--- config.mk ---
export PLATFORM = ihp-sg13g2
export DESIGN_NAME = pipe_ctrl
export DESIGN_NICKNAME = d
export VERILOG_FILES = /design/src/rtl/y86_pkg.sv /design/src/rtl/hazard_detect.sv /design/src/rtl/pipe_ctrl.sv
export SDC_FILE = /design/constraint.sdc
export NUM_CORES = 1
export LEC_CHECK = 0
export ABC_AREA = 1
export BUFFER_PORTS_ARGS = -buffer_cell sg13g2_buf_4
export CELL_PAD_IN_SITES_DETAIL_PLACEMENT = 1
export CELL_PAD_IN_SITES_GLOBAL_PLACEMENT = 1
export CORE_ASPECT_RATIO = 1.1
export CORE_MARGIN = 25
export CORE_UTILIZATION = 44
export DETAILED_ROUTE_END_ITERATION = 8
export HOLD_SLACK_MARGIN = 0.06
export PLACE_DENSITY = 0.85
export SLEW_MARGIN = 20
export SYNTH_ARGS = -nofsm -noshare
export SYNTH_HDL_FRONTEND = slang
export SYNTH_HIERARCHICAL = 1
export SYNTH_SLANG_ARGS = --single-unit
export TNS_END_PERCENT = 100
--- constraint.sdc ---
create_clock -name clk -period 9.2 [get_ports clk]
set_clock_uncertainty 0.1 [all_clocks]
set_input_delay 0.92 -clock clk [delete_from_list [all_inputs] [get_ports clk]]
set_output_delay 0.92 -clock clk [all_outputs]
set_load 0.02 [all_outputs]
--- src/rtl/y86_pkg.sv ---
// Shared Y86-64 encodings and the pipeline-control state type.
package y86_pkg;

  // Instruction codes that the control logic cares about
  localparam logic [3:0] I_MRMOVQ = 4'd5;
  localparam logic [3:0] I_JXX    = 4'd7;
  localparam logic [3:0] I_RET    = 4'd9;
  localparam logic [3:0] I_POPQ   = 4'd11;

  // Register id meaning "no register"
  localparam logic [3:0] RNONE = 4'd15;

  // Status codes
  localparam logic [2:0] S_AOK = 3'd1;
  localparam logic [2:0] S_HLT = 3'd2;
  localparam logic [2:0] S_ADR = 3'd3;
  localparam logic [2:0] S_INS = 3'd4;

  // Run/halt controller states
  typedef enum logic [1:0] {
    ST_RUN    = 2'd0,
    ST_DRAIN  = 2'd1,
    ST_HALTED = 2'd2
  } ctrl_state_t;

  // True for any status that stops the machine
  function automatic logic is_exc(input logic [2:0] stat);
    return (stat == S_HLT) || (stat == S_ADR) || (stat == S_INS);
  endfunction

endpackage

--- src/rtl/hazard_detect.sv ---
// Combinational hazard and exception detection from the D/E/M/W stage fields.
module hazard_detect
  import y86_pkg::*;
(
  input  logic [3:0] D_icode,
  input  logic [3:0] E_icode,
  input  logic [3:0] M_icode,
  input  logic [3:0] E_dstM,
  input  logic [3:0] d_srcA,
  input  logic [3:0] d_srcB,
  input  logic       e_Cnd,
  input  logic [2:0] m_stat,
  input  logic [2:0] W_stat,
  output logic       load_use,
  output logic       ret_in,
  output logic       mispred,
  output logic       exc_m,
  output logic       exc_w
);

  // Hazard conditions; a load into RNONE never creates a dependency
  always_comb begin
    load_use = ((E_icode == I_MRMOVQ) || (E_icode == I_POPQ)) &&
               (E_dstM != RNONE) &&
               ((E_dstM == d_srcA) || (E_dstM == d_srcB));
    ret_in   = (D_icode == I_RET) || (E_icode == I_RET) || (M_icode == I_RET);
    mispred  = (E_icode == I_JXX) && !e_Cnd;
    exc_m    = is_exc(m_stat);
    exc_w    = is_exc(W_stat);
  end

endmodule

--- src/rtl/pipe_ctrl.sv ---
// Y86-64 pipeline control: stall/bubble generation, predicted-PC register,
// run/drain/halt sequencing and saturating performance counters.
// There are no valid/ready handshakes here: every control output is a level
// that the pipeline registers sample on the same rising edge.
module pipe_ctrl
  import y86_pkg::*;
#(
  parameter int CNT_W = 32
) (
  input  logic              clk,
  input  logic              rst,
  input  logic [63:0]       f_predPC,
  input  logic [3:0]        D_icode,
  input  logic [3:0]        E_icode,
  input  logic [3:0]        M_icode,
  input  logic [3:0]        E_dstM,
  input  logic [3:0]        d_srcA,
  input  logic [3:0]        d_srcB,
  input  logic              e_Cnd,
  input  logic [2:0]        m_stat,
  input  logic [2:0]        W_stat,
  output logic [63:0]       F_predPC,
  output logic              F_stall,
  output logic              D_stall,
  output logic              D_bubble,
  output logic              E_bubble,
  output logic              M_bubble,
  output logic              W_stall,
  output logic              halted,
  output logic [2:0]        final_stat,
  output logic [CNT_W-1:0]  cyc_cnt,
  output logic [CNT_W-1:0]  bub_cnt,
  output ctrl_state_t       dbg_state
);

  localparam logic [CNT_W-1:0] CNT_ONE = {{(CNT_W-1){1'b0}}, 1'b1};
  localparam logic [CNT_W-1:0] CNT_MAX = '1;

  logic load_use, ret_in, mispred, exc_m, exc_w;

  ctrl_state_t      state_q, state_d;
  logic [63:0]      pred_pc_q, pred_pc_d;
  logic [2:0]       final_stat_q, final_stat_d;
  logic [CNT_W-1:0] cyc_cnt_q, cyc_cnt_d;
  logic [CNT_W-1:0] bub_cnt_q, bub_cnt_d;

  hazard_detect u_hazard (
    .D_icode  (D_icode),
    .E_icode  (E_icode),
    .M_icode  (M_icode),
    .E_dstM   (E_dstM),
    .d_srcA   (d_srcA),
    .d_srcB   (d_srcB),
    .e_Cnd    (e_Cnd),
    .m_stat   (m_stat),
    .W_stat   (W_stat),
    .load_use (load_use),
    .ret_in   (ret_in),
    .mispred  (mispred),
    .exc_m    (exc_m),
    .exc_w    (exc_w)
  );

  // Control outputs: bubbles everywhere during reset, frozen when halted,
  // otherwise the hazard rules (a load-use stall beats the ret bubble in D)
  always_comb begin
    F_stall  = 1'b0;
    D_stall  = 1'b0;
    D_bubble = 1'b0;
    E_bubble = 1'b0;
    M_bubble = 1'b0;
    W_stall  = 1'b0;
    if (rst) begin
      D_bubble = 1'b1;
      E_bubble = 1'b1;
      M_bubble = 1'b1;
    end else if (state_q == ST_HALTED) begin
      F_stall  = 1'b1;
      D_stall  = 1'b1;
      W_stall  = 1'b1;
      M_bubble = 1'b1;
    end else begin
      F_stall  = load_use || ret_in;
      D_stall  = load_use;
      D_bubble = mispred || (ret_in && !load_use);
      E_bubble = mispred || load_use;
      M_bubble = exc_m || exc_w;
      W_stall  = exc_w;
    end
  end

  // Run/halt next state; an exception retiring in W halts straight away,
  // one still in M only drains, and a squashed one falls back to RUN
  always_comb begin
    state_d      = state_q;
    final_stat_d = final_stat_q;
    case (state_q)
      ST_RUN: begin
        if (exc_w) begin
          state_d      = ST_HALTED;
          final_stat_d = W_stat;
        end else if (exc_m) begin
          state_d = ST_DRAIN;
        end
      end
      ST_DRAIN: begin
        if (exc_w) begin
          state_d      = ST_HALTED;
          final_stat_d = W_stat;
        end else if (!exc_m) begin
          state_d = ST_RUN;
        end
      end
      ST_HALTED: state_d = ST_HALTED;
      default:   state_d = ST_RUN;
    endcase
  end

  // Predicted-PC load and saturating counters, all idle once halted
  always_comb begin
    pred_pc_d = F_stall ? pred_pc_q : f_predPC;
    cyc_cnt_d = cyc_cnt_q;
    bub_cnt_d = bub_cnt_q;
    if (state_q != ST_HALTED) begin
      if (cyc_cnt_q != CNT_MAX) cyc_cnt_d = cyc_cnt_q + CNT_ONE;
      if ((D_bubble || E_bubble) && (bub_cnt_q != CNT_MAX)) bub_cnt_d = bub_cnt_q + CNT_ONE;
    end
  end

  // State register with asynchronous reset
  always_ff @(posedge clk or posedge rst) begin
    if (rst) begin
      state_q      <= ST_RUN;
      pred_pc_q    <= 64'd0;
      final_stat_q <= S_AOK;
      cyc_cnt_q    <= '0;
      bub_cnt_q    <= '0;
    end else begin
      state_q      <= state_d;
      pred_pc_q    <= pred_pc_d;
      final_stat_q <= final_stat_d;
      cyc_cnt_q    <= cyc_cnt_d;
      bub_cnt_q    <= bub_cnt_d;
    end
  end

  assign F_predPC   = pred_pc_q;
  assign halted     = (state_q == ST_HALTED);
  assign final_stat = final_stat_q;
  assign cyc_cnt    = cyc_cnt_q;
  assign bub_cnt    = bub_cnt_q;
  assign dbg_state  = state_q;

endmodule

# After elaboration in Yosys (flattened, before gate mapping)
# Cells that the tools add are included.
dict set report word_totals {
  ff_bits 133
  out_inout_bits 140
  word_cells 72
}
dict set report classes {
  addsub 2
  eq_ne 22
  n_mux 17
  reduce_logical 26
}
# operator n
set op_table {}
lappend op_table {{$add 32x1->32 const B} 2}
lappend op_table {{$ne 32x32->1 const B} 2}
lappend op_table {{$eq 4x4->1 const B} 4}
lappend op_table {{$logic_or 1x1->1} 13}
lappend op_table {{$eq 3x2->1 const B} 4}
lappend op_table {{$mux 1} 12}
lappend op_table {{$eq 4x3->1 const B} 2}
lappend op_table {{$eq 4x4->1} 2}
lappend op_table {{$mux 2} 4}
lappend op_table {{$reduce_and 2->1} 4}
lappend op_table {{$eq 3x3->1 const B} 2}
lappend op_table {{$ne 3x3->1 const B} 2}
lappend op_table {{$pmux 2 s3} 1}
lappend op_table {{$logic_and 1x1->1} 5}
lappend op_table {{$ne 4x4->1 const B} 1}
lappend op_table {{$eq 2x1->1 const B} 1}
lappend op_table {{$eq 2x2->1 const B} 1}
lappend op_table {{$logic_not 1->1} 2}
lappend op_table {{$logic_not 2->1} 1}
lappend op_table {{$ne 2x2->1 const B} 1}
lappend op_table {{$reduce_or 2->1} 1}

# Depth between registers and ports, before layout
# Gate-level depths: netlist of run 1.
dict set report logic_depth {
  ltp_word 12
  ltp_mapped 23
  mapped_depth_nobuf 20
}

# Hierarchy
# Netlist of run 1, hierarchy kept.
# module instances cells_each area_per_inst_um2 seq_area_each_um2
set modules_own_cells {}
lappend modules_own_cells {pipe_ctrl 1 504 10790.2 6515.5}
lappend modules_own_cells {hazard_detect 1 38 373.8 0.0}

# Worst setup path after synthesis of run 1
# Ideal clock, no wire load.
dict set report synth_path {
  path_type {input-to-output}
  from {in rst}
  to {out F_stall}
  arrival_ns 3.714
  required_time_ns 8.180
  setup_slack_ns 4.466
  cell_stages 5
  n_path_buf 2
  cell_sequence {inv_1 > a21oi_1 > buf_1 > buf_1 > inv_1}
}
dict set report synth_via {
  elab_chain_cells 1
}
# element line
set synth_rtl {}
lappend synth_rtl {{start: declaration} pipe_ctrl.sv:11} ;# input logic rst,
lappend synth_rtl {{$mux 1} pipe_ctrl.sv:73} ;# if (rst) begin
lappend synth_rtl {{end: declaration} pipe_ctrl.sv:23} ;# output logic F_stall,
# No other way between the ends.

# Final worst setup path of run 1
dict set report layout_path {
  from {reg cyc_cnt_q[0], in the netlist cyc_cnt[0]}
  to {reg cyc_cnt_q[15], in the netlist cyc_cnt[15]}
}
dict set report layout_via {
  elab_chain_cells 2
  elab_cells_between_ends 3
}
# element line
set layout_rtl {}
lappend layout_rtl {{start: declaration} pipe_ctrl.sv:44} ;# logic [CNT_W-1:0] cyc_cnt_q, cyc_cnt_d;
lappend layout_rtl {{start signal: assignment} pipe_ctrl.sv:142} ;# cyc_cnt_q <= cyc_cnt_d;
lappend layout_rtl {{parallel branches: the longest is 2 deep, another holds $add 32x1->32} -}
# Parallel ways; which one is timed is not known.
# A chain may end at the register's enable or synchronous reset.

==> results of run 1 <==
==> worst register-to-register path, stage by stage (launching register included) <==
cell      delay [ns]
dfrbpq_1        0.25
nand2_2         0.09
nor2b_2         0.08
nand2_2         0.07
nor2_2          0.09
nand2_2         0.07
nor2b_2         0.08
nand2_2         0.08
nor2b_2         0.09
nand4_1         0.20
nor3_2          0.14
nand3_1         0.16
nor3_2          0.10
nand3_1         0.25
nor3_2          0.21
nand3_1         0.25
nor3_2          0.17
nand2_2         0.09
nand2_2         0.11
buf_1           0.15
buf_1           0.18
buf_1           0.19
nand2_1         0.08
o21ai_1         0.05
==> per-stage QoR <==
stage	instances	hold WS (ns)
3_5_place_dp	806	0.1811
4_1_cts	860	0.1931
3_3_place_gp	806	0.1795
5_1_grt	860	0.2121
6_report	860	0.1878
2_1_floorplan	542	0.1679
==> power breakdown <==
part | total, uW | switching (uW) | internal [uW]
Clock | 731 | 215 | 516
Sequential | 981 | 54.6 | 927
Combinational | 466 | 238 | 228
==> kinds of logic after synthesis <==
logic type,count (synthesis),synth area share (%)
compound gates,51,4.177
flops,133,58.36
mux,66,10.73
buf+inv,58,5.022
simple gates,179,14.56
xor+xnor,55,7.151
==> placed cells by master (no fill, tap or decap), types with 6 or more instances in the layout <==
cell,netlist,routed
a21oi_1,21,21
buf_1,9,46
buf_16,4,16
buf_4,2,236
buf_8,2,33
dfrbpq_1,133,133
inv_1,38,43
mux2_1,66,66
nand2_1,53,53
nand2_2,11,11
nand2b_1,6,6
nand3_1,27,27
nand4_1,10,10
nor2_1,29,29
nor2b_1,6,6
nor3_1,12,12
nor3_2,11,11
o21ai_1,29,29
xnor2_1,46,46
xor2_1,9,9
==> state kept, by name (all words and copies together), names as in the netlist <==
name	cells
cyc_cnt	32
final_stat	3
bub_cnt	32
dbg_state	2
F_predPC	64
==> metal layers <==
metal	up-vias	routed length, um	track usage, %
Metal1	2557	-	-
Metal2	2397	16920	23.82
Metal3	38	13850	14.54
Metal4	0	338	0
Metal5	-	0	0
==> how the worst max path moves through the flow <==
stage / end / depth (start not counted) / slack, ns
2_1_floorplan: F_stall / 5 / 4.47
3_3_place_gp: cyc_cnt[15] / 23 / 5.95
3_5_place_dp: cyc_cnt[14] / 23 / 5.75
4_1_cts: cyc_cnt[14] / 23 / 5.73
5_1_grt: cyc_cnt[15] / 23 / 5.30
6_report: cyc_cnt[15] / 23 / 5.72
==> area by class of cell <==
class | instances | area [sq um]
Sequential cell | 133 | 6516
Multi-Input combinational cell | 351 | 4088
Clock buffer | 49 | 1504
Clock inverter | 5 | 27.22
Inverter | 40 | 228.6
Fill cell | 1433 | 8453
Timing Repair Buffer | 282 | 3759
==> results.yml, run 1 <==
sta:
  hold_viol: 0
  rsz0062_at_grt: "false"
  drv_fanout: 1
  worst_slack_ns: 5.716
  slew_violations: 0
  fin_crit_ns: 3.484
  setup_viol: 0
  slew-limit-headroom_pct: 86.38
  finalCritPeriodShare_pct: 37.87
  worst_pin_slew_ns: 0.3415
  fmax_mhz: 287.0
  finalSetupTns_ns: 0
clock_tree:
  cts_tree: "done"
  cts_hold_buffers: 0
  cts-root-buf: "buf_8"
  cts_resized: 0
  clockBufferDepth: 3
  cts-htree-levels: 5
  cts_sinks: 133
  cts_setup_buffers: 0
  clk_pin_slew_ns: 0.03
  numCtsBuffers: 49
  clkLatencyLatePin_ns: 0.37
die:
  core_area_sq_mm: 0.02458
  initial_utilization_pct: 45.43
  dieHeight_um: 217.1
  tapCellCount: 0
  io_pins: 237
  dieArea_sq_mm: 0.04382
  rows: 43
  fp.dieW_um: 201.9
placed_design:
  dpl_worst_slack_ns: 5.751
  port_buffers: 236
  post_dp_cell_area_sq_mm: 0.01459
  dp_hpwl_um: 24040
  place.gp.congestion: 0.6464
critical_path:
  cp-start-kind: "flop"
  crit_fanout: 8
  cpMostUsedCell: "nand2_2"
  crit_path_end_kind: "flop"
  reg2regPathDepth: 23
  cp.required_ns: 9.33
  path_cells: "nand2_2, nor2b_2, nand2_2, nor2_2, nand2_2, nor2b_2, nand2_2, nor2b_2, nand4_1, nor3_2, nand3_1, nor3_2, nand3_1, nor3_2, nand3_1, nor3_2, nand2_2, nand2_2, buf_1, buf_1, buf_1, nand2_1, o21ai_1"
  r2r-end: "cyc_cnt[15]"
  r2r_slack_ns: 5.72
  critPathKind: "flop to flop"
  arrival_ns: 3.61
  cpPeakStageDelay_ns: 0.25
  crit_family: "simple AND/OR/NAND/NOR gates"
  startpoint: "cyc_cnt[0]"
  rr_startpoint: "cyc_cnt[0]"
  cp.buffers_inverters: 3
  critPathSlowestCell: "dfrbpq_1"
detailed_routing:
  drc: 0
  vias_per_cell: 5.805
  drt_wl_total_um: 31110
  post_drt_wl_per_cell_um: 36.17
  final_antenna_net_count: 0
  drtPass1Iterations: 4
  drtIter0Drc: 251
  num_vias: 4992
flow_run:
  cap_violations: 0
finish:
  antenna_cells: 0
  fin_util_pct: 65.60
  syn2layout_area_growth_pct: 44.42
  drive_gt1_share_pct: 36.86
  postLayoutCellArea_sq_mm: 0.01612
  finalNetCount: 954
grt:
  track_usage_pct: 9.341
  antenna_found_initial: 0
  grt_pass1_vias: 5617
  grt_max_degree: 17
  grt_pass1_wl_um: 46140
  grt_overflow: 0
hold_path:
  hp-start: "bub_cnt[29]"
  hp-class: "flop to flop"
  min_to: "bub_cnt[29]"
  min_path_cells: 1
synthesis:
  netlist.area_leader.share_pct: 58.36
  synth_nets: 639
  ys_ff_latch: 133
  netlist_area_sq_mm: 0.01116
  synth_commonest_cells: "dfrbpq_1, mux2_1, nand2_1"
  synth_cell_types: 30
  yosys.area.top_type: "dfrbpq_1"
  synth_most_common_cell: "dfrbpq_1"
  seq_area_frac_synth_pct: 58.36
  synthFlopType: "dfrbpq_1"
  avgSynthCellArea_sq_um: 20.60
  synth_area_leaders: "dfrbpq_1, mux2_1, xnor2_1, nand2_1, o21ai_1"
  synth-warning-count: 4
  syn-instance-count: 542
pwr:
  ir_worst_vdd_v: 0.001042
  cellPowerDensity_mw_per_mm2: 135.1
  totalPowerFinal_uw: 2178
  leakage_uw: 0.5946
run_status:
  status: "complete, but fails checks"
  violations: "max-fanout violations"
Note: power is estimated with default switching activity, not from simulation.
==> run 2: changes to the inputs <==
--- a/config.mk
+++ b/config.mk
@@ -11,10 +11,10 @@
 export CELL_PAD_IN_SITES_GLOBAL_PLACEMENT = 1
 export CORE_ASPECT_RATIO = 1.1
 export CORE_MARGIN = 25
-export CORE_UTILIZATION = 44
+export CORE_UTILIZATION = 37
 export DETAILED_ROUTE_END_ITERATION = 8
 export HOLD_SLACK_MARGIN = 0.06
-export PLACE_DENSITY = 0.85
+export PLACE_DENSITY = 0.75
 export SLEW_MARGIN = 20
 export SYNTH_ARGS = -nofsm -noshare
 export SYNTH_HDL_FRONTEND = slang
==> constraint.sdc (replaced) <==
create_clock -name clk -period 2.8 [get_ports clk]
set_clock_uncertainty 0.1 [all_clocks]
set_input_delay 0.28 -clock clk [delete_from_list [all_inputs] [get_ports clk]]
set_output_delay 0.28 -clock clk [all_outputs]
set_load 0.02 [all_outputs]
==> run 2 against run 1 <==
Flip-flop and latch count is the same. Worst hold slack gained 0.0015 ns. Critical path depth up 4. The flow finishes with violations (max-fanout violations, negative setup slack). Register-to-register slack got worse by 5.9 ns. Count of clock-buffer cells in the layout did not move. First-iteration DRC count is 8.8% higher. Global-route usage fell by 0.24 points. Non-clock buffer count up 132. Via count rose by 15%. Largest power group unchanged. Highest routed layer unchanged. Critical path type unchanged. Clock power increased to 3.3 times the previous value. Utilization is 4.3 points lower.
==> results.yml, run 2 (synthesis results as in run 1) <==
flow_run:
  cap_violations: 0
finish:
  syn2layout_area_growth_pct: 61.19
  antenna_cells: 0
  drive_gt1_share_pct: 36.49
  largest_reg_flops: 64
  fin_util_pct: 61.34
  layout_commonest_cell: "buf_4"
  finalNetCount: 1086
  final_cell_mix: "buf_4, dfrbpq_1, buf_1"
  fillerInstances: 1750
placed_design:
  port_buffers: 236
  dp_hpwl_um: 24200
  place.gp.congestion: 0.6141
  dpl_worst_slack_ns: -0.07281
die:
  dieHeight_um: 232.2
  io_pins: 237
  core_area_sq_mm: 0.02934
  dieArea_sq_mm: 0.05006
  rows: 47
  fp.dieW_um: 215.6
  tapCellCount: 0
  initial_utilization_pct: 38.06
clock_tree:
  cts-htree-levels: 5
  cts_sinks: 133
  cts_tree: "done"
  cts-root-buf: "buf_8"
  clockBufferDepth: 3
  clk_pin_slew_ns: 0.03
  clkLatencyLatePin_ns: 0.37
  numCtsBuffers: 49
critical_path:
  cp-start-kind: "flop"
  startpoint: "bub_cnt[0]"
  cp.required_ns: 2.94
  rr_startpoint: "bub_cnt[0]"
  critPathKind: "flop to flop"
  crit_path_end_kind: "flop"
  crit_fanout: 4
  arrival_ns: 3.17
grt:
  grtUsagemetal3_pct: 14.31
  grt_overflow: 0
  metal2_usage_pct: 22.80
  grt_pass1_wl_um: 49950
  grt_use_metal4_pct: 0.06927
  track_usage_pct: 9.097
  grt-busiest-layer: "Metal2"
  antenna_found_initial: 0
  grt_pass1_vias: 5951
  grt_max_degree: 17
run_status:
  status: "complete, but fails checks"
  violations: "max-fanout violations, negative setup slack"
sta:
  drv_fanout: 1
  finalCritPeriodShare_pct: 108.3
  slew_violations: 0
  worst_slack_ns: -0.2315
  fin_crit_ns: 3.031
  hold_viol: 0
  worst_pin_slew_ns: 0.5924
  slew-limit-headroom_pct: 76.38
  fmax_mhz: 329.9
  rsz0062_at_grt: "true"
  setup_viol: 17
detailed_routing:
  num_vias: 5731
  drtIter0Drc: 273
  post_drt_wl_per_cell_um: 36.34
  drt_wl_total_um: 36050
  drc: 0
  vias_per_cell: 5.777
  drtPass1Iterations: 4
  final_antenna_net_count: 0
pwr:
  leakage_uw: 0.7937
  ir_worst_vdd_v: 0.006569
  cellPowerDensity_mw_per_mm2: 411.5
hold_path:
  hp-start: "dbg_state[1]"
  hp-class: "flop to flop"
==> run 2: cell count changes in the layout (fill, tap and decap cells not counted), moves of 5 or more <==
cell / change
dfrbpq_2: +5
dlygate4sd3_1: +69
buf_8: +7
buf_2: +12
nor3_2: +5
buf_1: +40
nor3_1: -5
dfrbpq_1: -5
==> run 2: power by group <==
group | internal (uW) | switching, uW
logic | 880 | 845
clock network | 1700 | 740
registers | 3050 | 191
total | 5630 | 1780
==> run 2: area by class of cell <==
cell class / instances / area, sq um / area share [%]
repair buffers: 414 / 5539 / 30.78
inverters: 40 / 230.4 / 1.281
clock buffers: 49 / 1504 / 8.359
clock inverters: 5 / 27.22 / 0.1512
multi-input cells: 351 / 4169 / 23.17
flip-flops and latches: 133 / 6525 / 36.26
==> run 2: worst max-delay path, cell delays in order (launching register included) <==
cell and delay (ns):
dfrbpq_2 0.20, nand2_2 0.08, nor3_2 0.14, nand4_1 0.13, buf_2 0.12, nor3_2 0.14
nand4_1 0.22, nor3_2 0.20, buf_1 0.11, buf_1 0.07, buf_1 0.08, buf_1 0.08
buf_1 0.08, buf_1 0.07, buf_1 0.07, buf_1 0.07, buf_1 0.08, buf_1 0.08
buf_1 0.08, buf_1 0.07, buf_1 0.07, buf_1 0.07, buf_1 0.06, buf_1 0.07
nand2_2 0.07, nor2b_1 0.08, nand3_1 0.11, xnor2_1 0.11
==> run 2: what timing repair did <==
| item | 4_1_cts | 5_1_grt |
|---|---|---|
| hold buffers | 69 | 0 |
| hold endpoints to repair | 68 | 0 |
| pin swaps | 2 | 27 |
| resized for setup | 0 | 42 |
| setup buffers | 5 | 54 |
| endpoints found under the setup margin | 31 | 61 |
==> run 2: worst paths after layout <==
| kind | to | slack, ns | cells past startpoint |
|---|---|---|---|
| setup / recovery | bub_cnt[16] | -0.23 | 27 |
| hold reg to reg | dbg_state[0] | 0.19 | 1 |
| max in group asynchronous | F_predPC[14] | 1.29 | 7 |
| hold / removal | dbg_state[0] | 0.19 | 1 |
| setup reg to reg | bub_cnt[16] | -0.23 | 27 |
| min in group asynchronous | final_stat[0] | 0.24 | 3 |
==> run 2: layer usage <==
metal   wire length [um]  vias to the layer above
Metal5                 0                        -
Metal4               681                        0
Metal3             15810                       96
Metal2             19560                     2808
Metal1                 -                     2827
==> run 2: per-stage QoR <==
step	power (uW)	instances	hold WS, ns	cell area, sq um	TNS (ns)
6_report	7405	992	0.1893	18000	-0.7507
4_1_cts	7287	942	0.1964	17410	0
3_5_place_dp	4800	814	0.1896	14710	-0.3516
5_1_grt	7661	992	0.2035	18000	-8.612
2_1_floorplan	4104	542	0.1679	11170	0
3_3_place_gp	4753	814	0.1749	14710	0
==> run 3: changes to the inputs <==
--- a/config.mk
+++ b/config.mk
@@ -15,6 +15,7 @@
 export DETAILED_ROUTE_END_ITERATION = 8
 export HOLD_SLACK_MARGIN = 0.06
 export PLACE_DENSITY = 0.75
+export RECOVER_POWER = 100
 export SLEW_MARGIN = 20
 export SYNTH_ARGS = -nofsm -noshare
 export SYNTH_HDL_FRONTEND = slang
==> run 3 against run 2 <==
Global-route usage did not move. Setup slack improved by 0.015 ns. Wire length fell by 0.30%. Utilization fell by 3.5 points. Largest power group unchanged. Flip-flop and latch count did not move. Cell area fell by 5.8%. The run still ends with max-fanout violations, negative setup slack unresolved. Critical endpoint unchanged. Worst hold slack got worse by 0.0024 ns. Fmax rose by 0.48%. Register-to-register slack barely moved. Non-clock buffer count did not move. Clock power barely moved. Total power fell by 3.6%.
==> results.yml, run 3 (synthesis results as in run 1) <==
run_status:
  status: "complete, but fails checks"
  violations: "max-fanout violations, negative setup slack"
finish:
  instances_no_fill: 992
  regArea_sq_mm: 0.006523
  postLayoutCellArea_sq_mm: 0.01696
  multi_input_area_sq_mm: 0.004169
  layout_commonest_cell: "buf_1"
  syn2layout_area_growth_pct: 51.91
  final_cell_mix: "buf_1, dfrbpq_1, buf_4"
  largest_reg_flops: 64
  finalNetCount: 1086
  drive_gt1_share_pct: 21.77
  fillerInstances: 1831
  antenna_cells: 0
sta:
  setup_viol: 15
  finalCritPeriodShare_pct: 107.7
  fmax_mhz: 331.5
  worst_slack_ns: -0.2169
  fin_crit_ns: 3.017
  worst_pin_slew_ns: 0.4774
  slew_violations: 0
  rsz0062_at_grt: "true"
  drv_fanout: 1
  hold_ws_ns: 0.1869
  slew-limit-headroom_pct: 80.96
  hold_viol: 0
placed_design:
  dpl_worst_slack_ns: -0.07281
  dp_hpwl_um: 24200
  placed_cells: 814
  port_buffers: 236
  place.gp.congestion: 0.6141
  post_dp_cell_area_sq_mm: 0.01471
die:
  rows: 47
  dieHeight_um: 232.2
  dieArea_sq_mm: 0.05006
  fp.dieW_um: 215.6
  tapCellCount: 0
  core_area_sq_mm: 0.02934
  initial_utilization_pct: 38.06
  io_pins: 237
clock_tree:
  cts-root-buf: "buf_8"
  clockBufferDepth: 3
  cts_tree: "done"
  clk_pin_slew_ns: 0.03
  cts-htree-levels: 5
  cts_sinks: 133
  clkLatencyLatePin_ns: 0.37
  numCtsBuffers: 49
critical_path:
  cp.required_ns: 2.94
  crit_family: "buffers and inverters"
  cp-start-kind: "flop"
  reg2regPathDepth: 27
  startpoint: "bub_cnt[0]"
  crit_path_end_kind: "flop"
  crit_cells: 27
  cpMostUsedCell: "buf_1"
  critPathKind: "flop to flop"
  cp.buffers_inverters: 17
  rr_startpoint: "bub_cnt[0]"
  arrival_ns: 3.16
  crit_fanout: 4
  r2r-end: "bub_cnt[16]"
  critPathSlowestCell: "nand4_1"
  cpPeakStageDelay_ns: 0.22
  r2r_slack_ns: -0.22
  critical_path.endpoint: "bub_cnt[16]"
detailed_routing:
  drtIter0Drc: 267
  drc: 0
  post_drt_wl_per_cell_um: 36.23
  wl_metal3_um: 15740
  drt_wl_total_um: 35940
  vias_per_cell: 5.760
  num_vias: 5714
  wl_metal2_um: 19500
  final_antenna_net_count: 0
  drtPass1Iterations: 4
  dr_wl_metal4_um: 696
grt:
  grtUsagemetal3_pct: 14.31
  metal2_usage_pct: 22.80
  grt_pass1_wl_um: 49950
  grt_pass1_vias: 5951
  grt_use_metal4_pct: 0.06927
  grt-busiest-layer: "Metal2"
  antenna_found_initial: 0
  grt_overflow: 0
  grt_max_degree: 17
  track_usage_pct: 9.097
pwr:
  clock_power_share_pct: 34.2
  p_switching_uw: 1756
  leakage_uw: 0.8265
  p_seq_share_pct: 45.2
  combinationalPowerShare_pct: 20.6
  totalPowerFinal_uw: 7135
  switching_share_pct: 24.61
  ir_worst_vdd_v: 0.006571
  p_int_uw: 5378
  cellPowerDensity_mw_per_mm2: 420.7
flow_run:
  cap_violations: 0
hold_path:
  hp-class: "flop to flop"
  min_path_cells: 1
==> run 3: changes by cell type in the layout (fill, tap and decap cells not counted) <==
cell	delta
buf_1	+142
buf_2	-3
buf_4	-139
buf_8	-2
dfrbpq_1	+1
dfrbpq_2	-1
dlygate4sd2_1	+2
inv_1	+1
inv_2	-1
==> run 3: worst min-delay path by stage <==
stage             startpoint       endpoint  slack (ns)
2_1_floorplan  final_stat[0]  final_stat[0]        0.17
3_3_place_gp    dbg_state[1]   dbg_state[0]        0.17
3_5_place_dp    dbg_state[1]   dbg_state[0]        0.19
4_1_cts         dbg_state[1]   dbg_state[0]        0.20
5_1_grt         dbg_state[1]   dbg_state[0]        0.20
6_report        dbg_state[1]   dbg_state[0]        0.19
==> run 3: layer usage <==
layer	vias to the layer above	share of wire (%)
Metal1	2823	-
Metal2	2780	54
Metal3	111	44
Metal4	0	1.9
Metal5	-	0
==> run 3: through the flow <==
stage | setup TNS [ns] | util, %
finish | -0.6292 | 57.81
global route | -9.767 | 57.81
CTS | 0 | 59.34
detailed placement | -0.3516 | 50.14
global placement | 0 | 50.14
floorplan | 0 | -
==> run 3: power by group through the flow <==
stage / logic (uW) / registers [uW] / clock network (uW)
2_1_floorplan: 714 / 3390 / 0
3_3_place_gp: 1540 / 3220 / 0
3_5_place_dp: 1560 / 3240 / 0
4_1_cts: 1640 / 3220 / 2430
5_1_grt: 1580 / 3250 / 2550
6_report: 1470 / 3220 / 2440
==> run 3: what timing repair did <==
item / in CTS / in global routing
hold buffers: 69 / 0
endpoints found under the setup margin: 31 / 61
gates resized for setup: 0 / 42
pin swaps: 2 / 27
setup buffers: 5 / 54
endpoints found under the hold margin: 68 / 0
==> run 3: area by class of cell <==
cell class | count | area share, %
sequential | 133 | 38.46
timing repair buffer | 414 | 26.58
multi-input combinational | 351 | 24.59
clock buffer | 49 | 8.869
inverter | 40 | 1.348
clock inverter | 5 | 0.1605
